File: src/rtl/pll_nco_if.sv
// pll_nco_if: control/observation bundle for the NCO stage.
//   en         - accumulator run enable (driven by master)
//   ctrl       - signed 16-bit loop-filter control word (driven by master)
//   fcw        - registered, clamped frequency control word
//   sat_hi/lo  - registered clamp flags
//   dco_out    - DCO square wave (accumulator MSB)
//   wrap_pulse - one-cycle pulse per accumulator overflow
//   fb_out     - divided feedback clock toward the phase detector
interface pll_nco_if #(
    parameter int ACC_W = 32
);
    logic                    en;
    logic signed [15:0]      ctrl;
    logic        [ACC_W-1:0] fcw;
    logic                    sat_hi;
    logic                    sat_lo;
    logic                    dco_out;
    logic                    wrap_pulse;
    logic                    fb_out;

    modport master (
        output en, ctrl,
        input  fcw, sat_hi, sat_lo, dco_out, wrap_pulse, fb_out
    );

    modport slave (
        input  en, ctrl,
        output fcw, sat_hi, sat_lo, dco_out, wrap_pulse, fb_out
    );
endinterface

File: src/rtl/pll_nco.sv
// pll_nco: numerically controlled oscillator of the all-digital PLL.
// Takes the loop filter's signed control word, turns it into a clamped
// frequency control word (FCW), runs a phase accumulator and produces the
// DCO square wave plus a divided feedback clock.
// Ports:
//   clk   - system clock, rising edge
//   rst_n - asynchronous active-low reset
//   bus   - pll_nco_if.slave (en, ctrl in; fcw, sat_hi, sat_lo, dco_out,
//           wrap_pulse, fb_out out)
module pll_nco #(
    parameter int               ACC_W      = 32,
    parameter logic [ACC_W-1:0] FCW_NOM    = 32'h0800_0000,
    parameter int               GAIN_SHIFT = 13,
    parameter logic [ACC_W-1:0] FCW_MIN    = 32'h0400_0000,
    parameter logic [ACC_W-1:0] FCW_MAX    = 32'h1000_0000,
    parameter int               DIV_N      = 8
) (
    input  logic     clk,
    input  logic     rst_n,
    pll_nco_if.slave bus
);

    // Two guard bits above the accumulator width keep the signed sum of
    // the shifted control word and the nominal FCW free of overflow.
    localparam int UW      = ACC_W + 2;
    localparam int HALF    = DIV_N / 2;
    localparam int HC_W    = (HALF > 1) ? $clog2(HALF) : 1;
    localparam logic [HC_W-1:0] HC_LAST = HC_W'(HALF - 1);

    // ---------------------------------------------------------------
    // Stage 1: control word capture (runs regardless of en)
    // ---------------------------------------------------------------
    logic signed [15:0] ctrl_q;

    always_ff @(posedge clk or negedge rst_n) begin
        if (!rst_n) ctrl_q <= '0;
        else        ctrl_q <= bus.ctrl;
    end

    // ---------------------------------------------------------------
    // Stage 2: unclamped FCW, clamp and saturation flags
    // ---------------------------------------------------------------
    logic signed [UW-1:0] ctrl_ext;
    logic signed [UW-1:0] u_val;
    logic signed [UW-1:0] nom_s;
    logic signed [UW-1:0] min_s;
    logic signed [UW-1:0] max_s;
    logic                 over_max;
    logic                 under_min;
    logic [ACC_W-1:0]     fcw_nxt;

    assign ctrl_ext  = signed'({{(UW-16){ctrl_q[15]}}, ctrl_q});
    assign nom_s     = signed'({2'b00, FCW_NOM});
    assign min_s     = signed'({2'b00, FCW_MIN});
    assign max_s     = signed'({2'b00, FCW_MAX});
    assign u_val     = (ctrl_ext <<< GAIN_SHIFT) + nom_s;
    // Strict compares: landing exactly on a bound is not saturation.
    assign over_max  = (u_val > max_s);
    assign under_min = (u_val < min_s);

    always_comb begin
        fcw_nxt = u_val[ACC_W-1:0];
        if (over_max)       fcw_nxt = FCW_MAX;
        else if (under_min) fcw_nxt = FCW_MIN;
    end

    always_ff @(posedge clk or negedge rst_n) begin
        if (!rst_n) begin
            bus.fcw    <= FCW_NOM;
            bus.sat_hi <= 1'b0;
            bus.sat_lo <= 1'b0;
        end else begin
            bus.fcw    <= fcw_nxt;
            bus.sat_hi <= over_max;
            bus.sat_lo <= under_min;
        end
    end

    // ---------------------------------------------------------------
    // Phase accumulator. The add always uses the FCW already sitting in
    // the output register, so a ctrl change reaches the phase two edges
    // after it is applied.
    // ---------------------------------------------------------------
    logic [ACC_W-1:0] acc;
    logic [ACC_W-1:0] acc_nxt;
    logic             carry;

    always_comb begin
        {carry, acc_nxt} = {1'b0, acc} + {1'b0, bus.fcw};
        if (!bus.en) begin
            // Frozen phase: no advance and no overflow event.
            carry   = 1'b0;
            acc_nxt = acc;
        end
    end

    always_ff @(posedge clk or negedge rst_n) begin
        if (!rst_n) begin
            acc            <= '0;
            bus.wrap_pulse <= 1'b0;
        end else begin
            acc            <= acc_nxt;
            bus.wrap_pulse <= carry;
        end
    end

    assign bus.dco_out = acc[ACC_W-1];

    // ---------------------------------------------------------------
    // Feedback divider: toggle fb_out every DIV_N/2 wraps so a full
    // feedback period spans DIV_N wraps. Toggle lands on the same edge
    // that raises wrap_pulse.
    // ---------------------------------------------------------------
    logic [HC_W-1:0] half_cnt;

    always_ff @(posedge clk or negedge rst_n) begin
        if (!rst_n) begin
            half_cnt   <= '0;
            bus.fb_out <= 1'b0;
        end else if (carry) begin
            if (half_cnt == HC_LAST) begin
                half_cnt   <= '0;
                bus.fb_out <= ~bus.fb_out;
            end else begin
                half_cnt   <= half_cnt + 1'b1;
            end
        end
    end

endmodule

File: src/flat_wrapper.sv
// flat-port wrapper written by rule: the top's interface ports become plain ports
module pll_nco_flat 
#(
    parameter int               ACC_W      = 32,
    parameter logic [ACC_W-1:0] FCW_NOM    = 32'h0800_0000,
    parameter int               GAIN_SHIFT = 13,
    parameter logic [ACC_W-1:0] FCW_MIN    = 32'h0400_0000,
    parameter logic [ACC_W-1:0] FCW_MAX    = 32'h1000_0000,
    parameter int               DIV_N      = 8
)
  (clk, rst_n, bus_en, bus_ctrl, bus_fcw, bus_sat_hi, bus_sat_lo, bus_dco_out, bus_wrap_pulse, bus_fb_out);
  pll_nco_if #(.ACC_W(ACC_W)) bus_i ();
  input  logic clk;
  input  logic rst_n;
  input wire logic [$bits(bus_i.en)-1:0] bus_en;
  input wire logic [$bits(bus_i.ctrl)-1:0] bus_ctrl;
  output wire logic [$bits(bus_i.fcw)-1:0] bus_fcw;
  output wire logic [$bits(bus_i.sat_hi)-1:0] bus_sat_hi;
  output wire logic [$bits(bus_i.sat_lo)-1:0] bus_sat_lo;
  output wire logic [$bits(bus_i.dco_out)-1:0] bus_dco_out;
  output wire logic [$bits(bus_i.wrap_pulse)-1:0] bus_wrap_pulse;
  output wire logic [$bits(bus_i.fb_out)-1:0] bus_fb_out;
  assign bus_i.en = bus_en;
  assign bus_i.ctrl = bus_ctrl;
  assign bus_fcw = bus_i.fcw;
  assign bus_sat_hi = bus_i.sat_hi;
  assign bus_sat_lo = bus_i.sat_lo;
  assign bus_dco_out = bus_i.dco_out;
  assign bus_wrap_pulse = bus_i.wrap_pulse;
  assign bus_fb_out = bus_i.fb_out;
  pll_nco #(.ACC_W(ACC_W), .FCW_NOM(FCW_NOM), .GAIN_SHIFT(GAIN_SHIFT), .FCW_MIN(FCW_MIN), .FCW_MAX(FCW_MAX), .DIV_N(DIV_N)) u_core (.clk(clk), .rst_n(rst_n), .bus(bus_i));
endmodule
File: config.mk
export PLATFORM = asap7
export DESIGN_NAME = pll_nco_flat
export DESIGN_NICKNAME = d
export VERILOG_FILES = /design/src/rtl/pll_nco_if.sv /design/src/rtl/pll_nco.sv /design/src/flat_wrapper.sv
export SDC_FILE = /design/constraint.sdc
export NUM_CORES = 1
export LEC_CHECK = 0
export BUFFER_PORTS_ARGS = -buffer_cell BUFx4_ASAP7_75t_R
export CORE_ASPECT_RATIO = 1.2
export CORE_MARGIN = 1
export CORE_UTILIZATION = 45
export CORNER = TC
export CTS_BUF_LIST = BUFx4_ASAP7_75t_R BUFx8_ASAP7_75t_R
export CTS_CLUSTER_DIAMETER = 50
export CTS_CLUSTER_SIZE = 12
export DETAILED_ROUTE_END_ITERATION = 16
export HOLD_SLACK_MARGIN = 5.0
export PLACE_DENSITY = 0.67
export SKIP_LAST_GASP = 1
export SLEW_MARGIN = 10
export SYNTH_ARGS = -nofsm -noshare
export SYNTH_HDL_FRONTEND = slang
export SYNTH_SLANG_ARGS = --single-unit
File: constraint.sdc
# times in ps, capacitances in fF
create_clock -name clk -period 390 [get_ports clk]
set_input_delay 39 -clock clk [delete_from_list [all_inputs] [get_ports clk]]
set_output_delay 39 -clock clk [all_outputs]
set_load 5 [all_outputs]
Yosys cells after proc, flatten, opt, wreduce, memory -nomap -nowiden

Cells that the tools add are included.
W data, S select, Z words.

Add/subtract/negate cells: 3
$lt $le $gt $ge: 2
Eq/ne operators: 1
Muxes and demuxes: 4
Bitwise operators: 1
Reductions and logical operators: 1

Operators by type and width:

| kind                     | count |
|---|---|
| $mux W32                 | 2 |
| $gt A34 B30 Y1 const B   | 1 |
| $lt A34 B28 Y1 const B   | 1 |
| $add A32 B32 Y33         | 1 |
| $add A29 B29 Y30 const B | 1 |
| $add A2 B1 Y2 const B    | 1 |
| $eq A2 B2 Y1 const B     | 1 |
| $mux W2                  | 1 |
| $reduce_and A2 Y1        | 1 |
| $mux W1                  | 1 |
| $not A1 Y1               | 1 |

Register bits: 86
Input bits: 19
Output and inout port bits: 37

Logic depth before layout (Yosys ltp)

Gate-level depths: netlist of the first run.

Depth after elaboration: 4
Gate-level depth with buffers: 9
Mapped depth without buffers: 9

Least setup slack after synthesis of the first run

No wires, ideal clock.

Path type: flip-flop to flip-flop
From: reg, netlist name u_core.bus.fcw[14]
To: reg u_core.acc[25]
Library setup time: 28.2 ps
Arrival time: 335.7 ps
Slack: 26.1 ps
Stages on the path, launching flop included: 10
Buffers on the path: 0
Period minus slack after synthesis: 363.9 ps
Path through: DFFASRHQNx1 > INVx1 > FAx1 > MAJx2 > AOI221x1 > AOI211x1 > OA211x2 > XNOR2x1 > AND2x2 > XNOR2x1

Longest elaborated chain between the ends: 1

RTL lines:

| element              | RTL line       | source |
|---|---|---|
| $add A32 B32 Y33     | pll_nco.sv:89  | `{carry, acc_nxt} = {1'b0, acc} + {1'b0, bus.fcw};` |
| to (signal assigned) | pll_nco.sv:102 | `acc <= acc_nxt;` |
| to (decl)            | pll_nco.sv:84  | `logic [ACC_W-1:0] acc;` |

Every way passes these cells.
A chain may end at the register's enable or synchronous reset.

Worst setup path after layout of the first run

From: reg u_core.acc[13]
To: reg u_core.acc[21]

Longest elaborated chain between the ends: 1

RTL lines:

| element          | RTL line |
|---|---|
| $add A32 B32 Y33 | pll_nco.sv:89 |

Every way passes these cells.

==> impl_metrics.csv, run 1 <==
group,metric,value,unit
status,outcome,"finished clean",
worst_setup_path,cp-start-kind,"register",
worst_setup_path,critPathKind,"reg2reg",
die,die_w,11.58,µm
power_and_ir_drop,switching_share,0.3919,
routing,dr_wl_m3,425,µm
routing,drtIter0Drc,49,
timing,setup_viol,0,
logic_synthesis,synthCells,323,
routing,top_layer,"M5",
timing,fin_crit_sh,0.9424,
timing,max_freq,2721,MHz
worst_setup_path,crit_fanout,4,
power_and_ir_drop,p_per_area,12870,nW/µm²
cts,path_clk_slew,23,ps
power_and_ir_drop,p_comb_frac,0.489,
global_routing,grt_pass1_vias,3081,
worst_setup_path,max_stage_delay,73,ps
cts,cts_tree,"done",
timing,fin_skew,4.267,ps
logic_synthesis,synth-simple-area-share,0.1661,
die,die_area,156.4,µm²
timing,drv_slew,0,
timing,period_needed,367.5,ps
cells_and_area,drive_above_1_share,0.4194,
logic_synthesis,synthArstFlopShare,1.000,
logic_synthesis,netlist_top_cells_count,"DFFASRHQNx1, INVx1, XNOR2x2",
timing,rsz0062_at_grt,"false",
cells_and_area,diodes,0,
logic_synthesis,synthAdderAreaFrac,0.02792,
timing,setup-tns-final,0,ps
logic_synthesis,syn-cell-area,49.60,µm²
place,hpwl,611.9,µm
logic_synthesis,synth_compound_area_frac,0.1449,
place,port_buffers,39,
routing,via_count,3039,
cells_and_area,fin_util,0.5621,
die,ioPinCount,56,
power_and_ir_drop,irDropWorstVdd,4.733,mV
logic_synthesis,synth.most_common_cell,"DFFASRHQNx1",
cells_and_area,fin_nets,468,
logic_synthesis,synthTopCellsByArea,"DFFASRHQNx1, XNOR2x2, NOR2x1, OA21x2, BUFx2",
logic_synthesis,synth-xor-area-share,0.1481,
worst_hold_path,hp-class,"in2async",
worst_setup_path,critPathSlowestCell,"DFFASRHQNx1",
worst_setup_path,crit_arrival,412,ps
power_and_ir_drop,leakage,39.94,nW
power_and_ir_drop,p_int,0.0004767,W
timing,worst_pin_slew,139.3,ps
cells_and_area,syn_to_final_growth,22.84,%
logic_synthesis,synth_comb_area_leader,"simple AND/OR/NAND/NOR gates",
routing,wl_m4,53,µm
logic_synthesis,ys_types,38,
die,start_util,0.4576,
global_routing,grt_pass1_wl,1394,µm
power_and_ir_drop,power,0.0007839,W
worst_setup_path,cp-end-kind,"register",
logic_synthesis,yosys_warnings,1,
routing,drt-pass1-iter-count,3,
worst_setup_path,crit_chain,"NOR2x1 > FAx1 > MAJx2 > AOI221x1 > AOI211x1 > OA21x2 > XNOR2x2 > AND2x2 > XNOR2x2",
cts,post-cts-setup-buffer-count,0,
worst_setup_path,required,435,ps
logic_synthesis,ys_ff_latch,57,
logic_synthesis,yosysTopAreaCellShare,0.4356,
place,place_inst,488,
routing,routed_wl,807,µm
routing,final_antenna_net_count,0,
logic_synthesis,ys_seq_area_frac,0.4356,
routing,m2_length,297,µm
power_and_ir_drop,p_seq_frac,0.348,
routing,avgViaCountPerCell,5.659,
cts,cts_buffers,9,
cells_and_area,instances_no_fill,537,
place,gp_congestion,0.5782,
power_and_ir_drop,p_sw,0.0003072,W
die,die_y,13.50,µm
power_and_ir_drop,p_clk_frac,0.162,
cts,cts.sinks,57,
die,row_count,42,
cts,cts_root_buffer,"BUFx4",
routing,remaining_drc_errors,0,
cts,worstSkewPairLatency,62,ps
timing,hold_viol,0,
job,cap_violations,0,
logic_synthesis,avgSynthCellArea,0.1536,µm²
cells_and_area,stdcell_area,60.93,µm²
logic_synthesis,synth_top_area_cell,"DFFASRHQNx1",
cts,ctsLongestPathBuffers,2,
worst_setup_path,cp_common_cell,"XNOR2x2",
global_routing,grt_max_degree,58,
logic_synthesis,yosys_most_used_dff,"DFFASRHQNx1",
place,place_area,56.92,µm²
cts,htreeDepth,3,
die,core-area,108.4,µm²
routing,wire_per_inst,1.503,µm
global_routing,overflow,0,
global_routing,grt.total_usage,0.06893,
timing,slew_headroom,0.5646,
layout make-up:
class                   count  area [µm²]
clock buffers              10       1.094
well taps                  84       2.449
multi-input cells         202       24.16
repair buffers             74       6.561
inverters                  31       1.356
clock inverters             6      0.5103
flip-flops and latches     57       21.61
tie cells                  73       3.193
fillers                   596       47.46
flip-flops by register name, summed over array words and instances, names as in the netlist:
register and count:
u_core.acc 19, u_core.bus.fb_out 1, u_core.bus.fcw 16, u_core.bus.sat_hi 1, u_core.bus.sat_lo 1, u_core.bus.wrap_pulse 1, u_core.ctrl_q 16, u_core.half_cnt 2
path summary, 6_finish.rpt:
check                                endpoint             start  slack, ps  cells after the start
setup / recovery               u_core.acc[21]    u_core.acc[13]         22                      9
min in group clk             u_core.ctrl_q[4]       bus_ctrl[4]         17                      3
hold / removal                 u_core.acc[17]             rst_n         13                      2
hold reg to reg            u_core.bus.fcw[20]  u_core.ctrl_q[7]         54                      1
max in group asynchronous  u_core.bus.fcw[27]             rst_n        299                      2
setup reg to reg               u_core.acc[21]    u_core.acc[13]         22                      9
power by group through the flow:
stage                     clock network [W]  registers (W)  logic [W]
after detailed placement                  0       0.000278   0.000376
after global routing               0.000136       0.000278   0.000401
after floorplan                           0       0.000249   0.000368
after CTS                          0.000129       0.000274   0.000384
after global placement                    0       0.000277   0.000374
final                              0.000127       0.000273   0.000384
cells in the final DEF, fill, tap and decap left out, types with 8 or more instances in the layout:
cell type    instances
DFFASRHQNx1         57
TIEHIx1             57
BUFx4               48
BUFx2               33
INVx1               31
XNOR2x2             26
NOR2x1              23
OA21x2              18
AND2x2              17
TIELOx1             16
NAND2x1             15
XOR2x2              10
OR3x1                9
OR2x2                9
MAJx2                9
XNOR2x1              9
AO21x1               8
worst max-delay path, delay by kind of cell, from the launching register on:
kind / cells / cell delay, ps
adder cells (fa/ha/maj): 2 / 79
flip-flops: 1 / 73
AO/OA/AOI/OAI: 3 / 96
AND/OR/NAND/NOR: 2 / 40
XOR/XNOR: 2 / 61
per-layer routing:
layer / track usage / vias to the layer above
M7: 0 / -
M6: 0 / 0
M5: 0.03010 / 0
M4: 0.02345 / 32
M3: 0.1441 / 131
M2: 0.1401 / 1676
M1: - / 1200
logic make-up after synthesis:
| kind of cell | after synthesis |
|---|---|
| AO/OA/AOI/OAI | 59 |
| XOR/XNOR | 45 |
| adder cells (fa/ha/maj) | 10 |
| buffers and inverters | 62 |
| flip-flops | 57 |
| other | 2 |
| AND/OR/NAND/NOR | 88 |
stage by stage:
stage | worst slack (ps) | hold WS [ps]
floorplan | 26.12 | 12.33
global placement | 31.62 | 51.50
detailed placement | 25.95 | 51.56
CTS | 22.66 | 14.65
global route | 9.120 | 12.88
finish | 22.47 | 12.81
timing repair:
item | CTS | global route
hold endpoints to repair | 35 | 0
resized for setup | 0 | 0
hold buffers | 33 | 0
(Power assumes the default switching activity.)
==> run 2: changes to the inputs <==
Settings changed: CORE_MARGIN 1 to unset, REMOVE_ABC_BUFFERS set to 1.
==> run 2 against run 1 <==
Sequential power about the same. Cell area about the same. Global-route usage decreased by 0.18 points. Largest cell class unchanged. Register-to-register slack improved by 2 ps. Maximum frequency increased by 0.41%. Non-clock buffer count unchanged. Clock power about the same. Clock skew decreased by 0.74 ps. Die area unchanged. Critical endpoint unchanged. Sequential share of layout area about the same.
==> impl_metrics.csv, run 2 (synthesis results as in run 1) <==
group,metric,value,unit
power_and_ir_drop,p_int,0.0004789,W
power_and_ir_drop,p_clk_frac,0.160,
worst_setup_path,r2r-end,"u_core.acc[21]",
worst_setup_path,cp-start-kind,"register",
power_and_ir_drop,leakage,39.85,nW
worst_setup_path,crit_fanout,4,
routing,avgViaCountPerCell,5.732,
timing,worst_pin_slew,142.6,ps
die,die_w,11.58,µm
power_and_ir_drop,p_comb_frac,0.489,
timing,whs,11.60,ps
worst_hold_path,hp-class,"in2async",
global_routing,grt.total_usage,0.06716,
place,gp_congestion,0.5492,
global_routing,gr-usage-m3,0.1407,
die,die_y,13.50,µm
cts,cts.sinks,57,
global_routing,grtUsagem2,0.1344,
worst_setup_path,required,434,ps
die,core-area,108.4,µm²
place,place_inst,488,
timing,max_freq,2732,MHz
status,outcome,"finished clean",
timing,fin_skew,3.531,ps
timing,setup_slack,23.97,ps
cells_and_area,reg_top3,"u_core.acc: 19 flops, u_core.bus.fcw: 16 flops, u_core.ctrl_q: 16 flops",
global_routing,overflow,0,
timing,slew_headroom,0.5543,
cts,cts_root_buffer,"BUFx4",
routing,final_antenna_net_count,0,
power_and_ir_drop,p_sw,0.0003006,W
power_and_ir_drop,p_per_area,12800,nW/µm²
die,start_util,0.4576,
timing,setup-tns-final,0,ps
worst_setup_path,critPathKind,"reg2reg",
cts,htreeDepth,3,
routing,wire_per_inst,1.449,µm
cells_and_area,stdcell_area,60.89,µm²
cts,cts_buffers,9,
cts,path_clk_slew,21,ps
timing,rsz0062_at_grt,"false",
place,hpwl,600.1,µm
worst_setup_path,crit_arrival,410,ps
cells_and_area,final.fill_count,585,
routing,routed_wl,778,µm
power_and_ir_drop,irDropWorstVdd,3.833,mV
cts,post-cts-setup-buffer-count,0,
cells_and_area,largest_reg_flops,19,
die,ioPinCount,56,
global_routing,grt_pass1_wl,1354,µm
routing,remaining_drc_errors,0,
die,row_count,42,
timing,fin_crit_sh,0.9385,
place,post-place-ws,27.24,ps
global_routing,gr-max-usage-layer,"M3",
cells_and_area,multiInputGateArea,24.16,µm²
cts,cts_tree,"done",
cells_and_area,drive_above_1_share,0.4194,
timing,drv_slew,0,
cells_and_area,top_register,"u_core.acc",
routing,drt-pass1-iter-count,4,
global_routing,grt_max_degree,58,
place,port_buffers,39,
cts,ctsLongestPathBuffers,2,
cells_and_area,diodes,0,
job,cap_violations,0,
cells_and_area,final_cell_mix,"DFFASRHQNx1, TIEHIx1, BUFx4",
power_and_ir_drop,switching_share,0.3856,
cts,worstSkewPairLatency,61,ps
place,place_area,56.92,µm²
worst_setup_path,r2r_cells,9,
worst_setup_path,reg2reg_slack,24,ps
routing,via_count,3078,
routing,drtIter0Drc,61,
worst_setup_path,cp-end-kind,"register",
power_and_ir_drop,p_seq_frac,0.351,
cells_and_area,seq_area,21.61,µm²
timing,period_needed,366.0,ps
die,die_area,156.4,µm²
cells_and_area,fin_nets,468,
timing,setup_viol,0,
global_routing,grt_use_m4,0.02090,
global_routing,grt_pass1_vias,3039,
timing,hold_viol,0,
cells_and_area,instances_no_fill,537,
cells_and_area,syn_to_final_growth,22.75,%
worst_setup_path,rr_startpoint,"u_core.acc[13]",
[run 2: changes by cell type in the layout (fill, tap and decap cells not counted), sizes merged]
| cell | previous run | this run |
|---|---|---|
| BUF | 84 | 85 |
| INV | 37 | 36 |
[run 2: power by group through the flow]
stage,Sequential [W],Combinational [W],Clock (W)
after floorplan,0.000272,0.000327,0
after global placement,0.000278,0.000373,0
after detailed placement,0.000278,0.000376,0
after CTS,0.000275,0.000381,0.000127
after global routing,0.000279,0.000398,0.000133
final,0.000274,0.000381,0.000125
[run 2: worst max-delay path by stage]
stage / from / endpoint / slack (ps) / cells past startpoint
floorplan: u_core.bus.fcw[14] / u_core.acc[25] / 24 / 9
global placement: u_core.acc[13] / u_core.acc[25] / 32 / 9
detailed placement: u_core.acc[13] / u_core.acc[25] / 27 / 9
CTS: u_core.acc[13] / u_core.acc[21] / 24 / 9
global route: u_core.acc[13] / u_core.acc[21] / 10 / 9
finish: u_core.acc[13] / u_core.acc[21] / 24 / 9
[run 2: final cells by class]
| cell class | count | area share |
|---|---|---|
| tie | 73 | 0.05244 |
| tap | 84 | 0.04023 |
| clock buffer | 11 | 0.01964 |
| sequential | 57 | 0.3549 |
| timing repair buffer | 74 | 0.1078 |
| inverter | 31 | 0.02227 |
| multi-input combinational | 202 | 0.3968 |
| clock inverter | 5 | 0.005987 |
[run 2: worst max-delay path, cell delays in order, from the launching register on]
cell         delay (ps)
DFFASRHQNx1          73
NOR2x1               21
FAx1                 36
MAJx2                42
AOI221x1             23
AOI211x1             39
OA21x2               34
XNOR2x2              34
AND2x2               19
XNOR2x2              28
[run 2: stage by stage]
| stage | util | total power, W |
|---|---|---|
| after floorplan | - | 0.0005992 |
| after global placement | 0.5252 | 0.0006508 |
| after detailed placement | 0.5252 | 0.0006537 |
| after CTS | 0.5617 | 0.0007830 |
| after global routing | 0.5617 | 0.0008096 |
| final | 0.5617 | 0.0007795 |
[run 2: repair_timing]
item | 4_1_cts | 5_1_grt
resized for setup | 0 | 0
hold endpoints to repair | 35 | 0
hold buffers | 33 | 0
[run 2: per-layer routing]
layer	vias up	wire length (µm)
M3	122	406
M5	0	41
M1	1203	-
M7	-	0
M6	0	0
M2	1707	287
M4	46	43
==> run 3: changes to the inputs <==
==> constraint.sdc (replaced) <==
# times in ps, capacitances in fF
create_clock -name clk -period 390 [get_ports clk]
set_input_delay 58.5 -clock clk [delete_from_list [all_inputs] [get_ports clk]]
set_output_delay 58.5 -clock clk [all_outputs]
set_load 5 [all_outputs]
==> run 3 against run 2 <==
Sequential power about the same. Flip-flop and latch count unchanged. Total power down 0.36%. Critical path depth unchanged. Count of clock-buffer cells in the layout unchanged. Via count down 2.5%. First-iteration DRC count down 11%. Largest cell class unchanged. Global-route usage down 0.12 points. Core utilization down 1.1 points.
==> impl_metrics.csv, run 3 (synthesis results as in run 1) <==
group,metric,value,unit
power_and_ir_drop,leakage,38.69,nW
place,port_buffers,39,
global_routing,overflow,0,
place,place_inst,488,
cts,cts.sinks,57,
power_and_ir_drop,p_clk_frac,0.161,
place,hpwl,600.1,µm
worst_setup_path,crit_arrival,411,ps
cells_and_area,syn_to_final_growth,20.25,%
cts,cts_root_buffer,"BUFx4",
timing,hold_viol,0,
power_and_ir_drop,p_comb_frac,0.487,
cts,ctsLongestPathBuffers,2,
power_and_ir_drop,p_sw,0.0002999,W
worst_setup_path,required,434,ps
cells_and_area,largest_reg_flops,19,
die,die_y,13.50,µm
power_and_ir_drop,power,0.0007768,W
power_and_ir_drop,switching_share,0.3861,
die,row_count,42,
die,start_util,0.4576,
timing,fin_crit_sh,0.9407,
global_routing,grt.total_usage,0.06594,
timing,slew_headroom,0.5492,
global_routing,grt_pass1_wl,1325,µm
job,cap_violations,0,
cts,htreeDepth,3,
cts,post-cts-setup-buffer-count,0,
cts,cts_tree,"done",
cells_and_area,final_cell_mix,"DFFASRHQNx1, TIEHIx1, BUFx4",
timing,max_freq,2726,MHz
cells_and_area,reg_top3,"u_core.acc: 19 flops, u_core.bus.fcw: 16 flops, u_core.ctrl_q: 16 flops",
die,die_w,11.58,µm
power_and_ir_drop,irDropWorstVdd,3.830,mV
cells_and_area,final.fill_count,594,
cts,cts_resized,0,
global_routing,grt_max_degree,58,
power_and_ir_drop,p_seq_frac,0.352,
timing,rsz0062_at_grt,"false",
routing,avgViaCountPerCell,5.771,
cts,worstSkewPairLatency,62,ps
timing,setup-tns-final,0,ps
die,ioPinCount,56,
worst_setup_path,crit_fanout,4,
timing,drv_slew,0,
power_and_ir_drop,p_int,0.0004768,W
place,gp_congestion,0.5492,
cts,hold_buffers,16,
cells_and_area,drive_above_1_share,0.3968,
cells_and_area,stdcell_area,59.65,µm²
routing,drtIter0Drc,54,
die,core-area,108.4,µm²
cts,path_clk_slew,21,ps
cells_and_area,diodes,0,
status,outcome,"finished clean",
cts,cts_buffers,9,
routing,wire_per_inst,1.475,µm
worst_setup_path,cp-end-kind,"register",
routing,via_count,3001,
routing,final_antenna_net_count,0,
cells_and_area,fin_nets,451,
place,place_area,56.92,µm²
cells_and_area,fin_util,0.5503,
die,die_area,156.4,µm²
power_and_ir_drop,p_per_area,13020,nW/µm²
timing,setup_viol,0,
global_routing,grt_pass1_vias,2969,
timing,worst_pin_slew,144.3,ps
routing,drt-pass1-iter-count,4,
timing,period_needed,366.9,ps
worst_hold_path,hp-class,"in2async",
cells_and_area,top_register,"u_core.acc",
routing,remaining_drc_errors,0,
routing,routed_wl,767,µm
cells_and_area,instances_no_fill,520,
timing,fin_skew,3.579,ps
worst_setup_path,critPathKind,"reg2reg",
worst_setup_path,cp-start-kind,"register",
run 3: worst max-delay path, cell delays in order (launching register included):
cell         delay, ps
DFFASRHQNx1         73
NOR2x1              21
FAx1                36
MAJx2               42
AOI221x1            23
AOI211x1            39
OA21x2              34
XNOR2x2             34
AND2x2              19
XNOR2x2             28
run 3: layout make-up:
class | instances | area [µm²] | share of cell area
clock buffers | 11 | 1.196 | 0.02004
clock inverters | 5 | 0.3645 | 0.006111
inverters | 31 | 1.356 | 0.02273
multi-input cells | 202 | 24.16 | 0.4050
flip-flops and latches | 57 | 21.61 | 0.3623
well taps | 84 | 2.449 | 0.04107
tie cells | 73 | 3.193 | 0.05353
repair buffers | 57 | 5.322 | 0.08922
run 3: final timing paths:
path                                        from                 end  slack [ps]  cells after the start
worst max-delay path              u_core.acc[13]      u_core.acc[21]          23                      9
worst min-delay path                       rst_n      u_core.acc[26]          16                      1
worst max register to register    u_core.acc[13]      u_core.acc[21]          23                      9
worst min register to register  u_core.ctrl_q[5]  u_core.bus.fcw[18]          56                      1
max in group asynchronous                  rst_n  u_core.bus.fcw[27]         300                      1
min in group clk                     bus_ctrl[3]    u_core.ctrl_q[3]          20                      2
run 3: metal layers:
metal / share of wire / track usage / wire length (µm)
M7: 0 / 0 / 0
M3: 0.52 / 0.1376 / 398
M4: 0.059 / 0.02090 / 45
M6: 0 / 0 / 0
M5: 0.052 / 0.03330 / 40
M2: 0.37 / 0.1317 / 282
run 3: power by group through the flow:
stage	clock network, W	registers (W)	logic, W
floorplan	0	0.000272	0.000327
global placement	0	0.000278	0.000373
detailed placement	0	0.000278	0.000376
CTS	0.000127	0.000275	0.000378
global route	0.000133	0.000279	0.000395
finish	0.000125	0.000274	0.000378
run 3: through the flow:
step           setup slack [ps]  hold WS [ps]
3_5_place_dp              27.24         57.53
5_1_grt                   9.889         16.12
3_3_place_gp              31.72         56.98
2_1_floorplan             23.79         31.83
6_report                  23.14         15.59
4_1_cts                   24.02         18.77
